[src/rtl/gpio_mul_sched.sv]
// Round-robin front end that time-shares the bus-mapped 24x24 multiply/popcount engine.
// Each engine register access is a fixed SETUP/STROBE/HOLD triple driven from registered state.
module gpio_mul_sched #(
    parameter int unsigned N_REQ      = 4,
    parameter int unsigned POLL_LIMIT = 64
) (
    input  logic                  clk,
    input  logic                  n_reset,
    input  logic [N_REQ-1:0]      req_valid,
    input  logic [N_REQ*24-1:0]   req_a,
    input  logic [N_REQ*24-1:0]   req_b,
    output logic [N_REQ-1:0]      req_ready,
    output logic                  rsp_valid,
    output logic [2:0]            rsp_id,
    output logic [31:0]           rsp_w,
    output logic [23:0]           rsp_l,
    output logic                  rsp_err,
    output logic                  busy,
    output logic [15:0]           saddress,
    output logic                  swr,
    output logic                  srd,
    output logic [31:0]           sdata_out,
    input  logic [31:0]           sdata_in
);

    localparam logic [3:0] StIdle = 4'd0;
    localparam logic [3:0] StArb  = 4'd1;
    localparam logic [3:0] StWrA1 = 4'd2;
    localparam logic [3:0] StWrA2 = 4'd3;
    localparam logic [3:0] StWrGo = 4'd4;
    localparam logic [3:0] StPoll = 4'd5;
    localparam logic [3:0] StRdW  = 4'd6;
    localparam logic [3:0] StRdL  = 4'd7;
    localparam logic [3:0] StResp = 4'd8;

    localparam logic [1:0] PhSetup  = 2'd0;
    localparam logic [1:0] PhStrobe = 2'd1;
    localparam logic [1:0] PhHold   = 2'd2;

    localparam logic [15:0] AddrA1   = 16'h0380;
    localparam logic [15:0] AddrA2   = 16'h0388;
    localparam logic [15:0] AddrW    = 16'h0390;
    localparam logic [15:0] AddrL    = 16'h0398;
    localparam logic [15:0] AddrCtrl = 16'h03A0;

    localparam logic [2:0] LastIdx = 3'(N_REQ - 1);
    localparam logic [3:0] NumReq  = 4'(N_REQ);
    localparam logic [7:0] PollLim = 8'(POLL_LIMIT);

    logic [3:0]  r_state;
    logic [1:0]  r_phase;
    logic [2:0]  r_rr_ptr;
    logic [7:0]  r_poll_cnt;
    logic [23:0] r_a;
    logic [23:0] r_b;
    logic [2:0]  r_id;
    logic [31:0] r_w;
    logic [23:0] r_l;
    logic        r_err;

    logic [3:0]  w_state_nxt;
    logic [1:0]  w_phase_nxt;
    logic [2:0]  w_rr_ptr_nxt;
    logic [7:0]  w_poll_cnt_nxt;
    logic [23:0] w_a_nxt;
    logic [23:0] w_b_nxt;
    logic [2:0]  w_id_nxt;
    logic [31:0] w_w_nxt;
    logic [23:0] w_l_nxt;
    logic        w_err_nxt;

    logic [7:0]  w_valid_pad;
    logic [23:0] w_a_arr [8];
    logic [23:0] w_b_arr [8];
    logic        w_found;
    logic [2:0]  w_grant;
    logic [3:0]  w_sum;
    logic [2:0]  w_cand;
    logic        w_bus_state;
    logic        w_bus_last;
    logic [7:0]  w_poll_inc;

    // Pad requester vectors to 8 entries so a 3-bit index always selects cleanly.
    always_comb begin
        w_valid_pad = '0;
        for (int i = 0; i < 8; i++) begin
            w_a_arr[i] = '0;
            w_b_arr[i] = '0;
        end
        for (int i = 0; i < int'(N_REQ); i++) begin
            w_valid_pad[i] = req_valid[i];
            w_a_arr[i]     = req_a[24*i +: 24];
            w_b_arr[i]     = req_b[24*i +: 24];
        end
    end

    // First valid requester at or after r_rr_ptr, scanning upward with wrap.
    always_comb begin
        w_found = 1'b0;
        w_grant = '0;
        w_sum   = '0;
        w_cand  = '0;
        for (int k = 0; k < int'(N_REQ); k++) begin
            w_sum = {1'b0, r_rr_ptr} + 4'(k);
            if (w_sum >= NumReq) begin
                w_sum = w_sum - NumReq;
            end
            w_cand = w_sum[2:0];
            if (!w_found && w_valid_pad[w_cand]) begin
                w_found = 1'b1;
                w_grant = w_cand;
            end
        end
    end

    assign w_bus_state = (r_state == StWrA1) || (r_state == StWrA2) || (r_state == StWrGo) ||
                         (r_state == StPoll) || (r_state == StRdW)  || (r_state == StRdL);
    assign w_bus_last  = (r_phase == PhHold);
    assign w_poll_inc  = r_poll_cnt + 8'd1;

    always_comb begin
        w_state_nxt    = r_state;
        w_phase_nxt    = r_phase;
        w_rr_ptr_nxt   = r_rr_ptr;
        w_poll_cnt_nxt = r_poll_cnt;
        w_a_nxt        = r_a;
        w_b_nxt        = r_b;
        w_id_nxt       = r_id;
        w_w_nxt        = r_w;
        w_l_nxt        = r_l;
        w_err_nxt      = r_err;

        if (w_bus_state) begin
            if (!w_bus_last) begin
                w_phase_nxt = r_phase + 2'd1;
            end else begin
                w_phase_nxt = PhSetup;
                case (r_state)
                    StWrA1: w_state_nxt = StWrA2;
                    StWrA2: w_state_nxt = StWrGo;
                    StWrGo: begin
                        w_poll_cnt_nxt = '0;
                        w_state_nxt    = StPoll;
                    end
                    StPoll: begin
                        w_poll_cnt_nxt = w_poll_inc;
                        if (sdata_in[1]) begin
                            w_state_nxt = StRdW;
                        end else if (w_poll_inc == PollLim) begin
                            w_err_nxt   = 1'b1;
                            w_state_nxt = StResp;
                        end else begin
                            w_state_nxt = StPoll;
                        end
                    end
                    StRdW: begin
                        w_w_nxt     = sdata_in;
                        w_state_nxt = StRdL;
                    end
                    StRdL: begin
                        w_l_nxt     = sdata_in[23:0];
                        w_state_nxt = StResp;
                    end
                    default: w_state_nxt = StIdle;
                endcase
            end
        end else begin
            case (r_state)
                StIdle: begin
                    if (|req_valid) begin
                        w_state_nxt = StArb;
                    end
                end
                StArb: begin
                    // A request withdrawn before grant simply returns us to idle.
                    if (w_found) begin
                        w_rr_ptr_nxt   = (w_grant == LastIdx) ? 3'd0 : w_grant + 3'd1;
                        w_a_nxt        = w_a_arr[w_grant];
                        w_b_nxt        = w_b_arr[w_grant];
                        w_id_nxt       = w_grant;
                        w_w_nxt        = '0;
                        w_l_nxt        = '0;
                        w_err_nxt      = 1'b0;
                        w_poll_cnt_nxt = '0;
                        w_phase_nxt    = PhSetup;
                        w_state_nxt    = StWrA1;
                    end else begin
                        w_state_nxt = StIdle;
                    end
                end
                StResp: w_state_nxt = (|req_valid) ? StArb : StIdle;
                default: w_state_nxt = StIdle;
            endcase
        end
    end

    always_ff @(posedge clk) begin
        if (!n_reset) begin
            r_state    <= StIdle;
            r_phase    <= PhSetup;
            r_rr_ptr   <= '0;
            r_poll_cnt <= '0;
            r_a        <= '0;
            r_b        <= '0;
            r_id       <= '0;
            r_w        <= '0;
            r_l        <= '0;
            r_err      <= 1'b0;
        end else begin
            r_state    <= w_state_nxt;
            r_phase    <= w_phase_nxt;
            r_rr_ptr   <= w_rr_ptr_nxt;
            r_poll_cnt <= w_poll_cnt_nxt;
            r_a        <= w_a_nxt;
            r_b        <= w_b_nxt;
            r_id       <= w_id_nxt;
            r_w        <= w_w_nxt;
            r_l        <= w_l_nxt;
            r_err      <= w_err_nxt;
        end
    end

    always_comb begin
        for (int i = 0; i < int'(N_REQ); i++) begin
            req_ready[i] = (r_state == StArb) && w_found && (w_grant == 3'(i));
        end
    end

    always_comb begin
        rsp_valid = (r_state == StResp);
        rsp_id    = rsp_valid ? r_id  : 3'd0;
        rsp_w     = rsp_valid ? r_w   : 32'd0;
        rsp_l     = rsp_valid ? r_l   : 24'd0;
        rsp_err   = rsp_valid ? r_err : 1'b0;
        busy      = (r_state != StIdle) && (r_state != StArb);
    end

    // Address/data are held for the whole access; only the strobe is phase-gated.
    always_comb begin
        saddress  = '0;
        sdata_out = '0;
        swr       = 1'b0;
        srd       = 1'b0;
        case (r_state)
            StWrA1: begin
                saddress  = AddrA1;
                sdata_out = {8'd0, r_a};
                swr       = (r_phase == PhStrobe);
            end
            StWrA2: begin
                saddress  = AddrA2;
                sdata_out = {8'd0, r_b};
                swr       = (r_phase == PhStrobe);
            end
            StWrGo: begin
                saddress = AddrCtrl;
                swr      = (r_phase == PhStrobe);
            end
            StPoll: begin
                saddress = AddrCtrl;
                srd      = (r_phase == PhStrobe);
            end
            StRdW: begin
                saddress = AddrW;
                srd      = (r_phase == PhStrobe);
            end
            StRdL: begin
                saddress = AddrL;
                srd      = (r_phase == PhStrobe);
            end
            default: begin
                saddress = '0;
            end
        endcase
    end

endmodule

[config.mk]
export PLATFORM = asap7
export DESIGN_NAME = gpio_mul_sched
export DESIGN_NICKNAME = d
export VERILOG_FILES = /design/src/rtl/gpio_mul_sched.sv
export SDC_FILE = /design/constraint.sdc
export NUM_CORES = 1
export LEC_CHECK = 0
export BUFFER_PORTS_ARGS = -buffer_cell BUFx2_ASAP7_75t_R
export CAP_MARGIN = 20
export CORE_ASPECT_RATIO = 1.25
export CORE_MARGIN = 2.5
export CORE_UTILIZATION = 29
export CORNER = WC
export CTS_BUF_LIST = BUFx2_ASAP7_75t_R BUFx4_ASAP7_75t_R BUFx8_ASAP7_75t_R
export DETAILED_ROUTE_END_ITERATION = 8
export GPL_TIMING_DRIVEN = 0
export HOLD_SLACK_MARGIN = 12.0
export PLACE_DENSITY = 0.61
export SLEW_MARGIN = 30
export SYNTH_ARGS = -nofsm -noshare
export SYNTH_HDL_FRONTEND = slang
export SYNTH_SLANG_ARGS = --single-unit
[constraint.sdc]
# times in ps, capacitances in fF
create_clock -name clk -period 480 [get_ports clk]
set_input_delay 72 -clock clk [delete_from_list [all_inputs] [get_ports clk]]
set_output_delay 72 -clock clk [all_outputs]
set_load 1 [all_outputs]
[asap7_excerpts/config.mk]
# Excerpt of asap7/config.mk
# A value set with ?= is a default, which the design's own settings replace.
export DONT_USE_CELLS          = *x1p*_ASAP7* *xp*_ASAP7*
export DONT_USE_CELLS          += SDF* ICG*
export IO_PLACER_H             ?= M4
export IO_PLACER_V             ?= M5
export PLACE_DENSITY ?= 0.60
export MIN_ROUTING_LAYER       ?= M2
export MIN_CLK_ROUTING_LAYER   ?= M4
export MAX_ROUTING_LAYER       ?= M7
[asap7_excerpts/tech.lef]
# Excerpt of asap7/lef/asap7_tech_1x_201209.lef
LAYER M2
  TYPE ROUTING ;
  DIRECTION HORIZONTAL ;
  WIDTH 0.018 ;
  PITCH 0.045 0.036 ;
END M2
LAYER M3
  TYPE ROUTING ;
  DIRECTION VERTICAL ;
  PITCH 0.036 ;
  WIDTH 0.018 ;
END M3
LAYER M4
  TYPE ROUTING ;
  DIRECTION HORIZONTAL ;
  PITCH 0.048 ;
  WIDTH 0.024 ;
END M4
LAYER M5
  TYPE ROUTING ;
  DIRECTION VERTICAL ;
  PITCH 0.048 ;
  WIDTH 0.024 ;
END M5
LAYER M6
  TYPE ROUTING ;
  DIRECTION HORIZONTAL ;
  PITCH 0.064 ;
  WIDTH 0.032 ;
END M6
LAYER M7
  TYPE ROUTING ;
  DIRECTION VERTICAL ;
  PITCH 0.064 ;
  WIDTH 0.032 ;
  TYPE ROUTING ;
  DIRECTION VERTICAL ;
END M7
# Excerpt of asap7/lef/asap7sc7p5t_28_R_1x_220121a.lef
SITE asap7sc7p5t
  CLASS CORE ;
  SIZE 0.054 BY 0.270 ;
END asap7sc7p5t
[asap7_excerpts/setRC.tcl]
# Excerpt of asap7/setRC.tcl
# kohm/um and fF/um, for estimates until the routed wires are extracted.
set_layer_rc -layer M2 -resistance 4.62311E-02 -capacitance 1.84542E-01
set_layer_rc -layer M3 -resistance 3.63251E-02 -capacitance 1.53955E-01
set_layer_rc -layer M4 -resistance 2.03083E-02 -capacitance 1.89434E-01
set_layer_rc -layer M5 -resistance 1.93005E-02 -capacitance 1.71593E-01
set_layer_rc -layer M6 -resistance 1.18619E-02 -capacitance 1.76146E-01
set_layer_rc -layer M7 -resistance 1.25311E-02 -capacitance 1.47030E-01
set_wire_rc -signal -resistance 3.23151E-02 -capacitance 1.73323E-01
set_wire_rc -clock -resistance 5.13971E-02 -capacitance 1.44549E-01
[asap7_excerpts/cells.lib]
/* Excerpt of the cell library that the flow read, with its values unchanged. It holds, for a
   selection of cell families, the type with the most total area after synthesis (run 1). Some cells
   of the worst setup path after layout (run 1) are included. Delay tables are given for some arcs
   of that path, cut to the rows and columns near its slews and loads. Of an arc's conditions, only
   those that set its delay on the path are kept. Further tables are examples, with their first few
   index points only. All files have the units and conditions of the first. Other cells, attributes
   and tables are omitted. */
/* asap7/lib/NLDM/asap7sc7p5t_AO_RVT_SS_nldm_211120.lib.gz */
library (asap7sc7p5t_AO_RVT_SS_nldm_211120) {
  delay_model : table_lookup;
  capacitive_load_unit (1,ff);
  leakage_power_unit : "1pW";
  time_unit : "1ps";
  voltage_unit : "1V";
  input_threshold_pct_fall : 50;
  input_threshold_pct_rise : 50;
  nom_temperature : 100;
  nom_voltage : 0.63;
  output_threshold_pct_fall : 50;
  output_threshold_pct_rise : 50;
  slew_lower_threshold_pct_fall : 10;
  slew_lower_threshold_pct_rise : 10;
  slew_upper_threshold_pct_fall : 90;
  slew_upper_threshold_pct_rise : 90;
  operating_conditions (PVT_0P63V_100C) {
    process : 1;
    temperature : 100;
    voltage : 0.63;
  }
  lu_table_template (delay_template_7x7_x1) {
    variable_1 : input_net_transition;
    variable_2 : total_output_net_capacitance;
  }
  cell (AO211x2_ASAP7_75t_R) {
    area : 0.23328;
    pin (Y) {
      direction : output;
      function : "(A1 * A2) + (B) + (C)";
      timing () {
        related_pin : "B";
        timing_sense : positive_unate;
        timing_type : combinational;
        when : "(A1 * !A2 * !C)";
        cell_rise (delay_template_7x7_x1) {
          index_1 ("10, 20, 40, 80");
          index_2 ("1.44, 2.88");
          values ( \
            "33.8056, 39.5593", \
            "37.3209, 43.0632", \
            "44.8937, 50.6137", \
            "57.9014, 63.7977" \
          );
        }
      }
    }
    pin (A1) {
      direction : input;
      capacitance : 0.843544;
      rise_capacitance : 0.834482;
      fall_capacitance : 0.843544;
    }
    pin (A2) {
      direction : input;
      capacitance : 0.793978;
      rise_capacitance : 0.789468;
      fall_capacitance : 0.793978;
    }
    pin (B) {
      direction : input;
      capacitance : 0.768002;
      rise_capacitance : 0.759513;
      fall_capacitance : 0.768002;
    }
    pin (C) {
      direction : input;
      capacitance : 0.807729;
      rise_capacitance : 0.807729;
      fall_capacitance : 0.805662;
    }
  }
}
/* asap7/lib/NLDM/asap7sc7p5t_INVBUF_RVT_SS_nldm_220122.lib.gz */
library (asap7sc7p5t_INVBUF_RVT_SS_nldm_211120) {
  lu_table_template (delay_template_7x7_x1) {
    variable_1 : input_net_transition;
    variable_2 : total_output_net_capacitance;
  }
  power_lut_template (power_template_7x7_x1) {
    variable_1 : input_transition_time;
    variable_2 : total_output_net_capacitance;
  }
  cell (BUFx2_ASAP7_75t_R) {
    area : 0.0729;
    leakage_power () {
      value : 1885.9;
    }
    pin (Y) {
      direction : output;
      function : "A";
      internal_power () {
        related_pin : "A";
        rise_power (power_template_7x7_x1) {
          index_1 ("5, 10, 20");
          index_2 ("1.44, 2.88");
          values ( \
            "0.136934, 0.143171", \
            "0.135041, 0.141069", \
            "0.130876, 0.135984" \
          );
        }
      }
    }
    pin (A) {
      direction : input;
      capacitance : 0.5065;
      rise_capacitance : 0.5065;
      fall_capacitance : 0.506375;
    }
  }
  cell (BUFx6f_ASAP7_75t_R) {
    area : 0.1458;
    pin (Y) {
      direction : output;
      function : "A";
      timing () {
        related_pin : "A";
        timing_sense : positive_unate;
        timing_type : combinational;
        cell_rise (delay_template_7x7_x1) {
          index_1 ("5, 10, 20, 40");
          index_2 ("2.88, 5.76");
          values ( \
            "20.5335, 24.3213", \
            "22.4354, 26.2877", \
            "26.0903, 29.8465", \
            "32.6793, 36.4116" \
          );
        }
      }
    }
    pin (A) {
      direction : input;
      capacitance : 1.11924;
      rise_capacitance : 1.11924;
      fall_capacitance : 1.11802;
    }
  }
  cell (INVx1_ASAP7_75t_R) {
    area : 0.04374;
    pin (Y) {
      direction : output;
      function : "!A";
      timing () {
        related_pin : "A";
        timing_sense : negative_unate;
        timing_type : combinational;
        cell_rise (delay_template_7x7_x1) {
          index_1 ("40, 80");
          index_2 ("1.44, 2.88, 5.76");
          values ( \
            "26.8262, 36.9058, 55.3468", \
            "36.0015, 49.924, 70.5385" \
          );
        }
      }
    }
    pin (A) {
      direction : input;
      capacitance : 0.578766;
      rise_capacitance : 0.578766;
      fall_capacitance : 0.578112;
    }
  }
}
/* asap7/lib/NLDM/asap7sc7p5t_SEQ_RVT_SS_nldm_220123.lib */
library (asap7sc7p5t_SEQ_RVT_SS_nldm_220123) {
  lu_table_template (delay_template_7x7) {
    variable_1 : input_net_transition;
    variable_2 : total_output_net_capacitance;
  }
  power_lut_template (passive_power_template_7x1) {
    variable_1 : input_transition_time;
  }
  cell (DFFHQNx1_ASAP7_75t_R) {
    area : 0.2916;
    leakage_power () {
      value : 3148.24;
    }
    pin (QN) {
      direction : output;
      function : "IQN";
      timing () {
        related_pin : "CLK";
        timing_sense : non_unate;
        timing_type : rising_edge;
        cell_fall (delay_template_7x7) {
          index_1 ("20, 40, 80");
          index_2 ("1.44, 2.88, 5.76");
          values ( \
            "82.6789, 95.7604, 114.813", \
            "89.5065, 102.591, 121.647", \
            "100.137, 113.216, 132.27" \
          );
        }
      }
    }
    pin (CLK) {
      direction : input;
      capacitance : 0.446638;
      rise_capacitance : 0.446567;
      fall_capacitance : 0.446638;
      internal_power () {
        when : "(!D * !QN)";
        fall_power (passive_power_template_7x1) {
          index_1 ("5, 10");
          values ( \
            "0.451302, 0.449199" \
          );
        }
      }
    }
    pin (D) {
      direction : input;
      capacitance : 0.524726;
      rise_capacitance : 0.524726;
      fall_capacitance : 0.518657;
    }
    ff (IQN,IQNN) {
      clocked_on : "CLK";
      next_state : "!D";
    }
  }
}
/* asap7/lib/NLDM/asap7sc7p5t_SIMPLE_RVT_SS_nldm_211120.lib.gz */
library (asap7sc7p5t_SIMPLE_RVT_SS_nldm_211120) {
  lu_table_template (delay_template_7x7_x1) {
    variable_1 : input_net_transition;
    variable_2 : total_output_net_capacitance;
  }
  cell (AND2x2_ASAP7_75t_R) {
    area : 0.08748;
    leakage_power () {
      value : 2258.46;
    }
    pin (Y) {
      direction : output;
      function : "(A * B)";
    }
    pin (A) {
      direction : input;
      capacitance : 0.447496;
      rise_capacitance : 0.447496;
      fall_capacitance : 0.437154;
    }
    pin (B) {
      direction : input;
      capacitance : 0.490388;
      rise_capacitance : 0.489888;
      fall_capacitance : 0.490388;
    }
  }
  cell (AND3x1_ASAP7_75t_R) {
    area : 0.08748;
    pin (Y) {
      direction : output;
      function : "(A * B * C)";
      timing () {
        related_pin : "C";
        timing_sense : positive_unate;
        timing_type : combinational;
        cell_rise (delay_template_7x7_x1) {
          index_1 ("20, 40, 80, 160");
          index_2 ("1.44, 2.88");
          values ( \
            "43.3285, 53.571", \
            "47.1267, 57.3482", \
            "53.3992, 63.8947", \
            "63.0106, 73.7099" \
          );
        }
      }
    }
    pin (A) {
      direction : input;
      capacitance : 0.548668;
      rise_capacitance : 0.547046;
      fall_capacitance : 0.548668;
    }
    pin (B) {
      direction : input;
      capacitance : 0.511133;
      rise_capacitance : 0.511133;
      fall_capacitance : 0.501984;
    }
    pin (C) {
      direction : input;
      capacitance : 0.510343;
      rise_capacitance : 0.510343;
      fall_capacitance : 0.499426;
    }
  }
}
* Yosys cells after proc, flatten, opt, wreduce, memory -nomap -nowiden *
Index checks and enable logic that the tools add are counted.

storage, ports and cells
  bits of input ports = 230
  register bits after elaboration = 125
  output and inout bits = 116
  logic and storage cells = 157

operators by class
  add/sub/neg operators = 10
  bitwise operators = 2
  magnitude comparators = 9
  reductions and logical operators = 33
  multiplexer cells = 70
  equality and inequality tests = 23

operators with widths
  cell                 number
  $mux 24              10
  $mux 32              6
  $bmux 24 s3          2
  $pmux 10 s5          1
  $pmux 24 s2          1
  $mux 8               4
  $mux 3               10
  $pmux 4 s6           1
  $mux 4               5
  $mux 1               19
  $eq 4x3->1 const B   4
  $lt 3x4->1 const B   4
  $pmux 8 s2           1
  $bmux 1 s3           4
  $ge 4x3->1 const B   3
  $pmux 4 s3           1
  $reduce_and 4->1     3
  $sub 3x3->3 const B  4
  $mux 2               5
  $ne 2x1->1 const B   5
  $logic_and 1x1->1    9
  $add 3x2->4 const B  2
  $add 8x1->8 const B  1
  $eq 4x2->1 const B   2
  other kinds (30)     40

* Depth between registers and ports, before layout *
Gate-level depths: netlist (run 1).

  depth in word-level cells = 18
  gate-level depth with buffers = 10
  depth with buffers taken out = 6

* Worst setup path before layout (run 1) *
No wires, ideal clock.

  path type = flip-flop to flip-flop
  start point = reg r_state[3]
  end point = reg r_w[10]
  required time = 452.4 ps
  slack = 14.0 ps
  path buffers = 4
  stages on the path, launching flop included = 10
  clock period less this slack = 466.0 ps
  arrival = 438.4 ps
  library setup time = 27.6 ps
  cells stage by stage = DFFHQNx1 > INVx1 > AO221x1 > BUFx2 > AND2x2 > OAI21x1 > BUFx3 > BUFx2 > OA211x2 > BUFx2

on the way
  word-level cells in the longest chain between the ends = 8
  elaborated cells between the ends (all ways) = 18
  classes of those cells = eq/ne (9); mux (1); reduce/logical (8)

ends and longest elaborated chain
  what                                                       line  RTL
  from (decl)                                                50    logic [3:0] r_state;
  from (signal assigned)                                     199   r_state <= StIdle;
  from (signal assigned)                                     210   r_state <= w_state_nxt;
  $eq 4x2->1                                                 116   assign w_bus_state = (r_state == StWrA1) || (r_state == StWrA2) || (r_state == StWrGo) ||
  $logic_or 1x1->1 (3 in series)                             116
  $logic_or 1x1->1 (2 in series)                             117   (r_state == StPoll) || (r_state == StRdW) || (r_state == StRdL);
  $ne 2x1->1 (no line) or $reduce_bool 2->1 (tied branches)  -
  $reduce_and 4->1 (no line)                                 -
  to (signal assigned)                                       217   r_w <= w_w_nxt;
  to (decl)                                                  57    logic [31:0] r_w;

Several ways; a longest one is shown, not always the timed one.
A chain may end at the register's enable or synchronous reset.

* Final worst setup path (run 1) *
  start point = reg r_rr_ptr[1]
  end point = out req_ready[2]

on the way
  word-level cells in the longest chain between the ends = 16
  elaborated cells between the ends (all ways) = 40
  classes of those cells = add/sub (7); order compare (4); eq/ne (1); mux (20); reduce/logical (8)

ends and longest elaborated chain
  what                                                                  line  RTL
  from (decl)                                                           52    logic [2:0] r_rr_ptr;
  from (signal assigned)                                                212   r_rr_ptr <= w_rr_ptr_nxt;
  parallel branches: the longest is 15 deep, another holds $add 3x1->4  -
  $logic_and 1x1->1 (*)                                                 225   req_ready[i] = (r_state == StArb) && w_found && (w_grant == 3'(i));
  to (decl)                                                             12    output logic [N_REQ-1:0] req_ready,

Every way passes the cells marked *. The select of a mux whose other input is x is not followed.

* Cells and area after synthesis (run 1), for the excerpt's cell types *
instances and area
  library cell      number  total area (µm²)
  DFFHQNx1          123     35.867
  BUFx2             147     10.716
  AND2x2            94      8.223
  AND3x1            58      5.074
  BUFx6f            23      3.353
  INVx1             44      1.925
  AO211x2           1       0.233
  other types (29)  523     54.281
  total             1013    119.673

* Slew, load and delay along the final worst setup path (run 1) *
With extracted wires. A load is pins plus wire; the timer also models wire resistance, so a delay can differ from the table's value at that load.

launch
  path type = flip-flop to output port
  clock arrival at the launching flip-flop = 91.3 ps

arcs
  library cell  pins     edge in and out  input wire delay (ps)  slew at the input (ps)  fanout  load capacitance (fF)  arc delay (ps)  arrival at the output (ps)
  DFFHQNx1      CLK->QN  rise->fall       0.0                    24.0                    6       4.22                   105.8           197.1
  INVx1         A->Y     fall->rise       0.1                    70.0                    3       1.85                   37.4            234.6
  AND3x1        C->Y     rise->rise       0.1                    45.7                    2       1.81                   50.6            285.3
  AO211x2       B->Y     rise->rise       0.1                    35.6                    2       2.30                   46.5            332.0
  BUFx6f        A->Y     rise->rise       0.4                    27.0                    6       5.74                   31.6            363.9
  AND3x1        A->Y     rise->rise       1.0                    20.8                    1       1.33                   41.6            406.5
  BUFx6f        A->Y     rise->rise       0.1                    28.5                    2       2.60                   28.4            435.0
  BUFx6f        A->Y     rise->rise       0.5                    13.1                    1       1.76                   22.0            457.5

at the end point
  arrival = 457.8 ps
  required time = 408.0 ps
  slack = -49.8 ps

==> run metrics, run 1 <==
CORE AREA between 400 and 500 um2; worst flop-to-flop path endpoint r_b[6]; ranking of synthesized cells by area DFFHQNx1 (30%), BUFx2 (9.0%), AND2x2 (6.9%); post-synth cell types 36; critical path class register to primary output; drt pass-1 iters 4; grt M3 use approximately 17%; Tmin final roughly 530 ps; post-synth top area cell DFFHQNx1; Clk pwr share between 10% and 20%; clk sinks about 120; number of max-cap violations 0; setup ws final -49.8 ps; Critical Path RT 408 ps; Die Wd 23.2 um; filler cell count about 2100; root buf cell BUFx8; Mapped Cells roughly 1000; drt total wl around 4900 um; hold path depth 3; clock latency on the worst-skew pair approximately 91 ps; outcome finished, violations left; Primary FF master, synth DFFHQNx1; Finished Layout Cells around 1600; post-DP HPWL between 3000 and 4000 um; Placed Instances between 1500 and 2000; Synth Warn # 1; startpoint types register; post-DR vias/cell roughly 7; Max Slew Vio Count 0; Die Height between 20 and 30 um; Routed WL per cell just over 3 um; pre-CTS WS -68.5 ps; reg2reg path depth 9; drt drc 0; crit path to req_ready[2]; cell mode on critical path BUFx6f; crit end category primary output; cell area after synthesis between 100 and 150 um2; Synth top area share approximately 30%; Layout area overhead 41.9%; fin crit share 110%; Slew HR around 64%; share of cells above drive strength 1 about three fifths; Die ar. 642 um2; Slowest cell on crit path DFFHQNx1; commonest non-fill, non-tap cells in the layout BUFx2 (369), DFFHQNx1 (123), BUFx3 (108); max incr delay on CP about 110 ps; post-synthesis sequential area ratio 30.0%; commonest non-fill, non-tap cell in the layout BUFx2; static leakage approximately 2600 nW; failing checks setup timing; Clock Skew approximately 5.6 ps; hold_sp req_a[64]; CP cell instances INVx1, AND3x1, AO211x2, BUFx6f, AND3x1, BUFx6f, BUFx6f; Initial Utilization 29.5%; routed via count about 11000; largest net degree at the start of global routing 17; port bufs around 330; Switch Pwr about 650 uW; #FFs+latches synth around 120; Setup Viol. Count Final 120; worst vdd ir between 3000 and 4000 uV; Ant. Diodes 0; routing usage on M2 ~17%; r2r startpoint r_rr_ptr[1]; syn_area_per_cell between 0.1 and 0.15 um2; overall routing resource usage slightly below 9%; PwrDens between 10000 and 15000 mW/mm2; Slew @ Worst Pin 115 ps; number of global-route vias before repair ~11000; combinational group share of total power between 50% and 60%; asr flop ratio synth 0%; post-route ant nets 0; worst hold path class primary input to register; cts bufs inserted 17; r2r setup slk -31 ps; Most Crowded Layer GR M2; GP Congestion between 0.5 and 0.6; first-pass GRT wire length 6840 um; Internal approximately 1.0 mW; H-Tree Depth 4; Site Rows 83; sw frac around two fifths; CP startpoint r_rr_ptr[1]; sequential power share between 30 and 40%; crit path DAT 458 ps; CTS max path bufs 2; RSZ-0062 raised after global routing yes; Achievable Freq between 1500 and 2000 MHz; I/O pin cnt between 300 and 400; Fin. Hold Viols 0; Congestion Overflow GR 0; Critical Path Fanout Max 6; M4 Usage GRT under 10%; TritonCTS clock tree built; NumNets Final about 1700; clk slew on worst S/H paths between 20 and 25 ps; DRT iter0 DRCs between 200 and 300; setup TNS -2895 ps
==> per-layer routing <==
metal	wire length, um	up-vias
M4	868	160
M2	1620	6082
M5	267	0
M7	0	-
M1	-	4303
M3	2140	885
M6	0	0
==> cells in the mapped netlist, types with 2 or more instances <==
cell      count
BUFx2       147
DFFHQNx1    123
AND2x2       94
NAND2x1      85
AO21x1       78
NOR2x1       77
OA211x2      70
AND3x1       58
INVx1        44
OAI22x1      35
OR4x1        32
AO221x1      28
AND4x1       24
BUFx6f       23
OA21x2       22
AO22x1       16
OR3x1        14
BUFx3        11
OAI21x1       5
AO32x1        4
AND5x1        3
AOI21x1       3
AO21x2        2
AOI211x1      2
OR2x2         2
==> cell type report <==
type	instances	area [um2]	share of cell area, %
plain buffers	164	17.4	10.2
clock buffers	19	3.22	1.90
clock inverters	13	1.15	0.678
inverters	46	2.20	1.30
multi-input cells	662	69.8	41.1
flip-flops and latches	123	35.9	21.1
well taps	166	4.84	2.85
tie cells	19	0.831	0.489
repair buffers	403	34.6	20.4
==> power by group through the flow <==
| stage | clock (mW) | sequential, mW | combinational (mW) |
|---|---|---|---|
| 6_report | 0.219 | 0.515 | 0.965 |
| 2_1_floorplan | 0 | 0.499 | 0.681 |
| 3_3_place_gp | 0 | 0.511 | 0.823 |
| 3_5_place_dp | 0 | 0.511 | 0.827 |
| 4_1_cts | 0.220 | 0.509 | 0.928 |
| 5_1_grt | 0.228 | 0.521 | 1.01 |
==> metrics by stage <==
step	cell area [um2]	power, mW	hold WS [ps]	utilization, %
after CTS	166	1.66	29.8	41.1
after global placement	149	1.33	107	36.8
after global routing	170	1.76	27.0	41.9
after detailed placement	149	1.34	106	36.8
after floorplan	120	1.18	97.7	-
final	170	1.70	33.9	41.9
==> how the worst min path moves through the flow <==
stage | to
after detailed placement | r_err
after floorplan | r_err
after CTS | r_b[4]
after global placement | r_err
after global routing | r_a[10]
final | r_a[16]
==> registers in the layout, indices dropped and copies added, names as in the netlist <==
name and cells:
r_w 32, r_a 24, r_b 24, r_l 24, r_poll_cnt 8, r_state 4, r_id 2, r_phase 2
r_rr_ptr 2, r_err 1
==> critical path: cells and delay by family, from the launching register on <==
kind	cells	cell delay (ps)
buffers and inverters	4	119
flip-flops	1	106
AND/OR/NAND/NOR	2	92
AO/OA/AOI/OAI	1	47
==> timing repair <==
item	CTS	global route
setup buffers	51	20
resized for setup	276	81
cloned	8	4
setup endpoints to repair	184	168
hold buffers	0	0
hold endpoints to repair	0	0
pin swaps	16	13
==> cells by family after synthesis <==
logic type	after synthesis	synth area share [%]
AOI/OAI and AO/OA	267	25.8
buffers and inverters	228	14.4
DFF	123	30.0
other	1	0.0365
and+or+nand+nor	394	29.8
Power figures use the tool's default switching activity.
==> inputs of run 2 (changes only) <==
--- a/config.mk
+++ b/config.mk
@@ -6,7 +6,7 @@
 export NUM_CORES = 1
 export LEC_CHECK = 0
 export BUFFER_PORTS_ARGS = -buffer_cell BUFx2_ASAP7_75t_R
-export CAP_MARGIN = 20
+export CAP_MARGIN = 30
 export CORE_ASPECT_RATIO = 1.25
 export CORE_MARGIN = 2.5
 export CORE_UTILIZATION = 29
@@ -16,6 +16,7 @@
 export GPL_TIMING_DRIVEN = 0
 export HOLD_SLACK_MARGIN = 12.0
 export PLACE_DENSITY = 0.61
+export SETUP_SLACK_MARGIN = 20.0
 export SLEW_MARGIN = 30
 export SYNTH_ARGS = -nofsm -noshare
 export SYNTH_HDL_FRONTEND = slang
==> run 2 against run 1 <==
Against the previous run:
- the flow still finishes with violations (setup timing)
- critical path type unchanged
- via count down 2.4%
- largest power group unchanged
- count of clock-buffer cells in the layout shrank 1
- final cell count is 0.56% lower
==> run metrics, run 2 (synthesis gave the netlist of run 1 again) <==
Final Util 43.3% (was 41.9%); critical path class register to primary output (unchanged); r2r startpoint r_state[3] (was r_rr_ptr[1]); NumNets Final 1657 (was 1666); clk slew on worst S/H paths 26 ps (was 25 ps); first-pass GRT wire length 6740 um (was 6840 um); Finished Layout Cells 1606 (was 1615); commonest non-fill, non-tap cells in the layout BUFx2 (321), DFFHQNx1 (123), BUFx3 (106) (was BUFx2 (369), DFFHQNx1 (123), BUFx3 (108)); Congestion Overflow GR 0 (unchanged); Achievable Freq 1880 MHz (was 1890 MHz); static leakage 2750 nW (was 2610 nW); cts bufs inserted 17 (unchanged); root buf cell BUFx8 (unchanged); Power Total 1.82 mW (was 1.70 mW); Fin. Hold Viols 0 (unchanged); crit path DAT 460 ps (was 458 ps); Placed Instances 1522 (unchanged); Slew @ Worst Pin 95.6 ps (was 115 ps); CORE AREA 405 um2 (unchanged); Reg area 35.9 um2 (unchanged); startpoint types register (unchanged); Setup Viol. Count Final 184 (was 120); Slowest cell on crit path DFFHQNx1 (unchanged); Die ar. 642 um2 (unchanged); routed via count 11155 (was 11430); worst vdd ir 3330 uV (was 3340 uV); Tmin final 532 ps (was 530 ps); failing checks setup timing (unchanged); number of max-cap violations 0 (unchanged); share of cells above drive strength 1 59.4% (was 59.1%); PwrDens 10400 mW/mm2 (was 10000 mW/mm2); drt pass-1 iters 4 (unchanged); CTS max path bufs 2 (unchanged); overall routing resource usage 8.77% (was 8.86%); DRT iter0 DRCs 195 (was 253); post-route ant nets 0 (unchanged); cell mode on critical path BUFx3 (was BUFx6f); r2r setup slk -49 ps (was -31 ps); setup ws final -51.9 ps (was -49.8 ps); commonest non-fill, non-tap cell in the layout BUFx2 (unchanged); Ant. Diodes 0 (unchanged); Max Slew Vio Count 0 (unchanged); area of the multi-input gates 70.6 um2 (was 69.8 um2); I/O pin cnt 346 (unchanged); post-DR vias/cell 6.95 (was 7.08); Site Rows 83 (unchanged); # hold bufs at CTS 0 (unchanged); worst flop-to-flop path endpoint r_b[6] (unchanged); fin crit share 111% (was 110%); Die Height 27.7 um (unchanged); drt drc 0 (unchanged); crit end category primary output (unchanged); Critical Path RT 408 ps (about the same); port bufs 325 (unchanged); CP startpoint r_rr_ptr[1] (unchanged); reg2reg path depth 11 (was 9); Slew HR 70.1% (was 64.0%); clock latency on the worst-skew pair 92 ps (was 91 ps); outcome finished, violations left (unchanged); max incr delay on CP 107 ps (was 106 ps); TritonCTS clock tree built (unchanged); H-Tree Depth 4 (unchanged); worst hold path class primary input to register (unchanged); drt total wl 4960 um (was 4900 um); Critical Path Fanout Max 6 (unchanged); crit path to req_ready[3] (was req_ready[2]); GP Congestion 0.584 (was 0.578); CP cell instances AND2x2, AO21x2, AOI211x1, BUFx3, BUFx6f, AND3x1, BUFx3 (was INVx1, AND3x1, AO211x2, BUFx6f, AND3x1, BUFx6f, BUFx6f); Routed WL per cell 3.09 um (was 3.03 um); Clock Skew 5.98 ps (was 5.56 ps); M2 Wirelength 1650 um (was 1620 um); setup TNS -4584 ps (was -2895 ps); Die Wd 23.2 um (unchanged); wire length on M3 2160 um (was 2140 um); post-DP HPWL 3840 um (was 3850 um); M4 wire len 841 um (was 868 um); max reg flops 32 (unchanged); Layout area overhead 46.8% (was 41.9%); pre-CTS WS -69.4 ps (was -68.5 ps); number of global-route vias before repair 10452 (was 10564); Initial Utilization 29.5% (unchanged); Largest Register r_w (unchanged); filler cell count 2099 (was 2101); clk sinks 123 (unchanged); largest net degree at the start of global routing 17 (unchanged); RSZ-0062 raised after global routing yes (unchanged)
-- run 2: area by class of cell --
type | count | share of cell area, %
buffer | 120 | 8.52
clock buffer | 18 | 1.79
clock inverter | 14 | 1.02
inverter | 46 | 1.27
multi-input combinational | 662 | 40.2
sequential | 123 | 20.4
tap | 166 | 2.76
tie | 19 | 0.473
timing repair buffer | 438 | 23.6
-- run 2: how the worst min path moves through the flow --
stage,slack (ps),depth (start not counted),from,end
CTS,29,3,req_b[56],r_b[8]
finish,33,3,req_b[56],r_b[8]
global placement,104,2,r_err,r_err
global route,27,3,req_a[64],r_a[16]
floorplan,98,2,r_err,r_err
detailed placement,105,2,r_err,r_err
-- run 2: what timing repair did --
item	4_1_cts	5_1_grt
setup buffers	52	44
hold endpoints to repair	0	0
gates resized for setup	323	169
pin swaps	21	72
setup endpoints to repair	198	193
cloned	10	12
-- run 2: layer usage --
layer / share of wire [%] / vias up / global-route usage (%)
M1: - / 4285 / -
M2: 33 / 5878 / 16.5
M3: 44 / 803 / 16.0
M4: 17 / 183 / 7.26
M5: 6.2 / 4 / 3.69
M6: 0 / 2 / 0
M7: 0 / - / 0
-- run 2: power breakdown --
group          switching, mW  total [mW]  internal [mW]
Clock                  0.113       0.226          0.113
Combinational          0.470        1.08          0.604
Sequential            0.0978       0.519          0.421
-- run 2: worst max-delay path, delay by kind of cell (launching register included) --
kind                   cells  cell delay, ps
AND/OR/NAND/NOR            2              85
buffers and inverters      3              94
flip-flops                 1             107
AO/OA/AOI/OAI              2              80
-- run 2: stage by stage --
step / hold slack [ps] / area (um2)
floorplan: 97.7 / 121
global placement: 104 / 149
detailed placement: 105 / 149
CTS: 29.1 / 169
global route: 26.7 / 176
finish: 33.0 / 176
==> inputs of run 3 (changes only) <==
--- a/config.mk
+++ b/config.mk
@@ -21,3 +21,4 @@
 export SYNTH_ARGS = -nofsm -noshare
 export SYNTH_HDL_FRONTEND = slang
 export SYNTH_SLANG_ARGS = --single-unit
+export TNS_END_PERCENT = 50
==> run 3 against run 2 <==
Against the previous run:
- the flow still finishes with violations (setup timing)
- final cell count increased by 1.3%
- largest power group unchanged
- die area unchanged
- register-to-register slack improved by 15 ps
- clock power decreased by 4%
- core utilization decreased by 0.37 points
- largest cell class unchanged
==> run metrics, run 3 (synthesis gave the netlist of run 1 again) <==
outcome finished, violations left (unchanged); failing checks setup timing (unchanged); r2r startpoint r_rr_ptr[1] (was r_state[3]); crit end category primary output (unchanged); Slew @ Worst Pin 98.3 ps (was 95.6 ps); commonest non-fill, non-tap cell in the layout BUFx2 (unchanged); I/O pin cnt 346 (unchanged); TritonCTS clock tree built (unchanged); # hold bufs at CTS 0 (unchanged); Worst path top cell family by delay compound AO/OA/AOI/OAI gates (was flip-flops); static leakage 2760 nW (was 2750 nW); Initial Utilization 29.5% (unchanged); Layout area overhead 45.6% (was 46.8%); Final Util 43.0% (was 43.3%); Clock Skew 5.91 ps (was 5.98 ps); routed via count 11218 (was 11155); fin crit share 109% (was 111%); H-Tree Depth 4 (unchanged); Slew HR 69.3% (was 70.1%); share of cells above drive strength 1 59.1% (was 59.4%); filler cell count 2101 (was 2099); hold path depth 3 (unchanged); Endpoint, Worst Hold r_b[4] (was r_b[8]); Die Height 27.7 um (unchanged); GP Congestion 0.583 (was 0.584); Congestion Overflow GR 0 (unchanged); hold_sp req_b[52] (was req_b[56]); overall routing resource usage 8.72% (was 8.77%); drt total wl 4900 um (was 4960 um); Largest Register r_w (unchanged); post-DR vias/cell 6.89 (was 6.95); CTS max path bufs 2 (unchanged); Fin. Hold Viols 0 (unchanged); Crit. path cell count 6 (was 7); drt pass-1 iters 4 (unchanged); WP buf/inv 3 (unchanged); setup ws final -45.4 ps (was -51.9 ps); NumNets Final 1679 (was 1657); clk slew on worst S/H paths 26 ps (about the same); DRT iter0 DRCs 207 (was 195); PwrDens 10100 mW/mm2 (was 10400 mW/mm2); Max Slew Vio Count 0 (unchanged); Setup Viol. Count Final 132 (was 184); CP startpoint r_rr_ptr[1] (unchanged); number of global-route vias before repair 10511 (was 10452); cts bufs inserted 17 (unchanged); post-route ant nets 0 (unchanged); critical path class register to primary output (unchanged); r2r setup slk -35 ps (was -49 ps); post-DP HPWL 3850 um (was 3840 um); worst vdd ir 3190 uV (was 3330 uV); Routed WL per cell 3.01 um (was 3.09 um); RSZ-0062 raised after global routing yes (unchanged); CP cell instances OA211x2, OA21x2, BUFx6f, BUFx6f, AND3x1, BUFx3 (was AND2x2, AO21x2, AOI211x1, BUFx3, BUFx6f, AND3x1, BUFx3); startpoint types register (unchanged); Finished Layout Cells 1627 (was 1606); clk sinks 123 (unchanged); root buf cell BUFx8 (unchanged); max incr delay on CP 109 ps (was 107 ps); commonest non-fill, non-tap cells in the layout BUFx2 (342), BUFx3 (125), DFFHQNx1 (123) (was BUFx2 (321), DFFHQNx1 (123), BUFx3 (106)); Slowest cell on crit path DFFHQNx1 (unchanged); drt drc 0 (unchanged); max reg flops 32 (unchanged); port bufs 325 (unchanged); worst flop-to-flop path endpoint r_b[9] (was r_b[6]); CORE AREA 405 um2 (unchanged); crit path DAT 453 ps (was 460 ps); Placed Instances 1522 (unchanged); worst hold path class primary input to register (unchanged); largest net degree at the start of global routing 17 (unchanged); Critical Path Fanout Max 10 (was 6); number of max-cap violations 0 (unchanged); Ant. Diodes 0 (unchanged); Die ar. 642 um2 (unchanged); Critical Path RT 408 ps (about the same); Die Wd 23.2 um (unchanged); clock latency on the worst-skew pair 91 ps (was 92 ps); reg2reg path depth 9 (was 11); first-pass GRT wire length 6690 um (was 6740 um); Achievable Freq 1900 MHz (was 1880 MHz); Site Rows 83 (unchanged); Tmin final 525 ps (was 532 ps); cell mode on critical path BUFx6f (was BUFx3)
-- run 3: tightest hold or removal path, cell delays in order --
cell and delay [ps]:
BUFx2 23, AND3x1 21, AO221x1 31
-- run 3: worst max path at each step --
| stage | endpoint | slack, ps |
|---|---|---|
| 5_1_grt | req_ready[1] | -61 |
| 3_5_place_dp | req_ready[3] | -77 |
| 4_1_cts | req_ready[2] | -44 |
| 2_1_floorplan | req_ready[1] | 17 |
| 6_report | req_ready[3] | -45 |
| 3_3_place_gp | req_ready[3] | -79 |
-- run 3: layout make-up --
| class | instances | area, um2 | area share (%) |
|---|---|---|---|
| well taps | 166 | 4.84 | 2.78 |
| plain buffers | 176 | 19.6 | 11.2 |
| clock buffers | 18 | 3.15 | 1.81 |
| clock inverters | 13 | 1.17 | 0.670 |
| flip-flops and latches | 123 | 35.9 | 20.6 |
| tie cells | 19 | 0.831 | 0.477 |
| multi-input cells | 663 | 69.8 | 40.1 |
| inverters | 46 | 2.23 | 1.28 |
| repair buffers | 403 | 36.7 | 21.1 |
-- run 3: per-layer routing --
metal  up-vias  track usage [%]  routed length [um]
M7           -                0                   0
M6           0                0                   0
M5           2             3.65                 321
M4         160             6.81                 828
M3         800             16.1                2130
M2        5927             16.6                1620
M1        4329                -                   -
-- run 3: report_power, final --
group	switching (mW)	leakage [nW]	internal (mW)
Combinational	0.454	2350	0.572
Clock	0.107	78.5	0.110
Sequential	0.0914	326	0.421
Total	0.652	2760	1.10
-- run 3: what timing repair did --
action	CTS	global route
cloned	6	9
gates resized for setup	251	179
setup buffers	42	24
setup endpoints to repair	194	194
pin swaps	16	43
-- run 3: through the flow --
stage	TNS [ps]	hold WS (ps)	setup slack, ps	cell area, um2	power (mW)
3_3_place_gp	-3920	101	-78.7	149	1.34
2_1_floorplan	0	97.7	17.2	121	1.18
5_1_grt	-4746	27.5	-61.1	174	1.82
3_5_place_dp	-3938	102	-76.7	149	1.34
4_1_cts	-2308	30.2	-43.9	165	1.67
6_report	-2402	33.5	-45.4	174	1.76
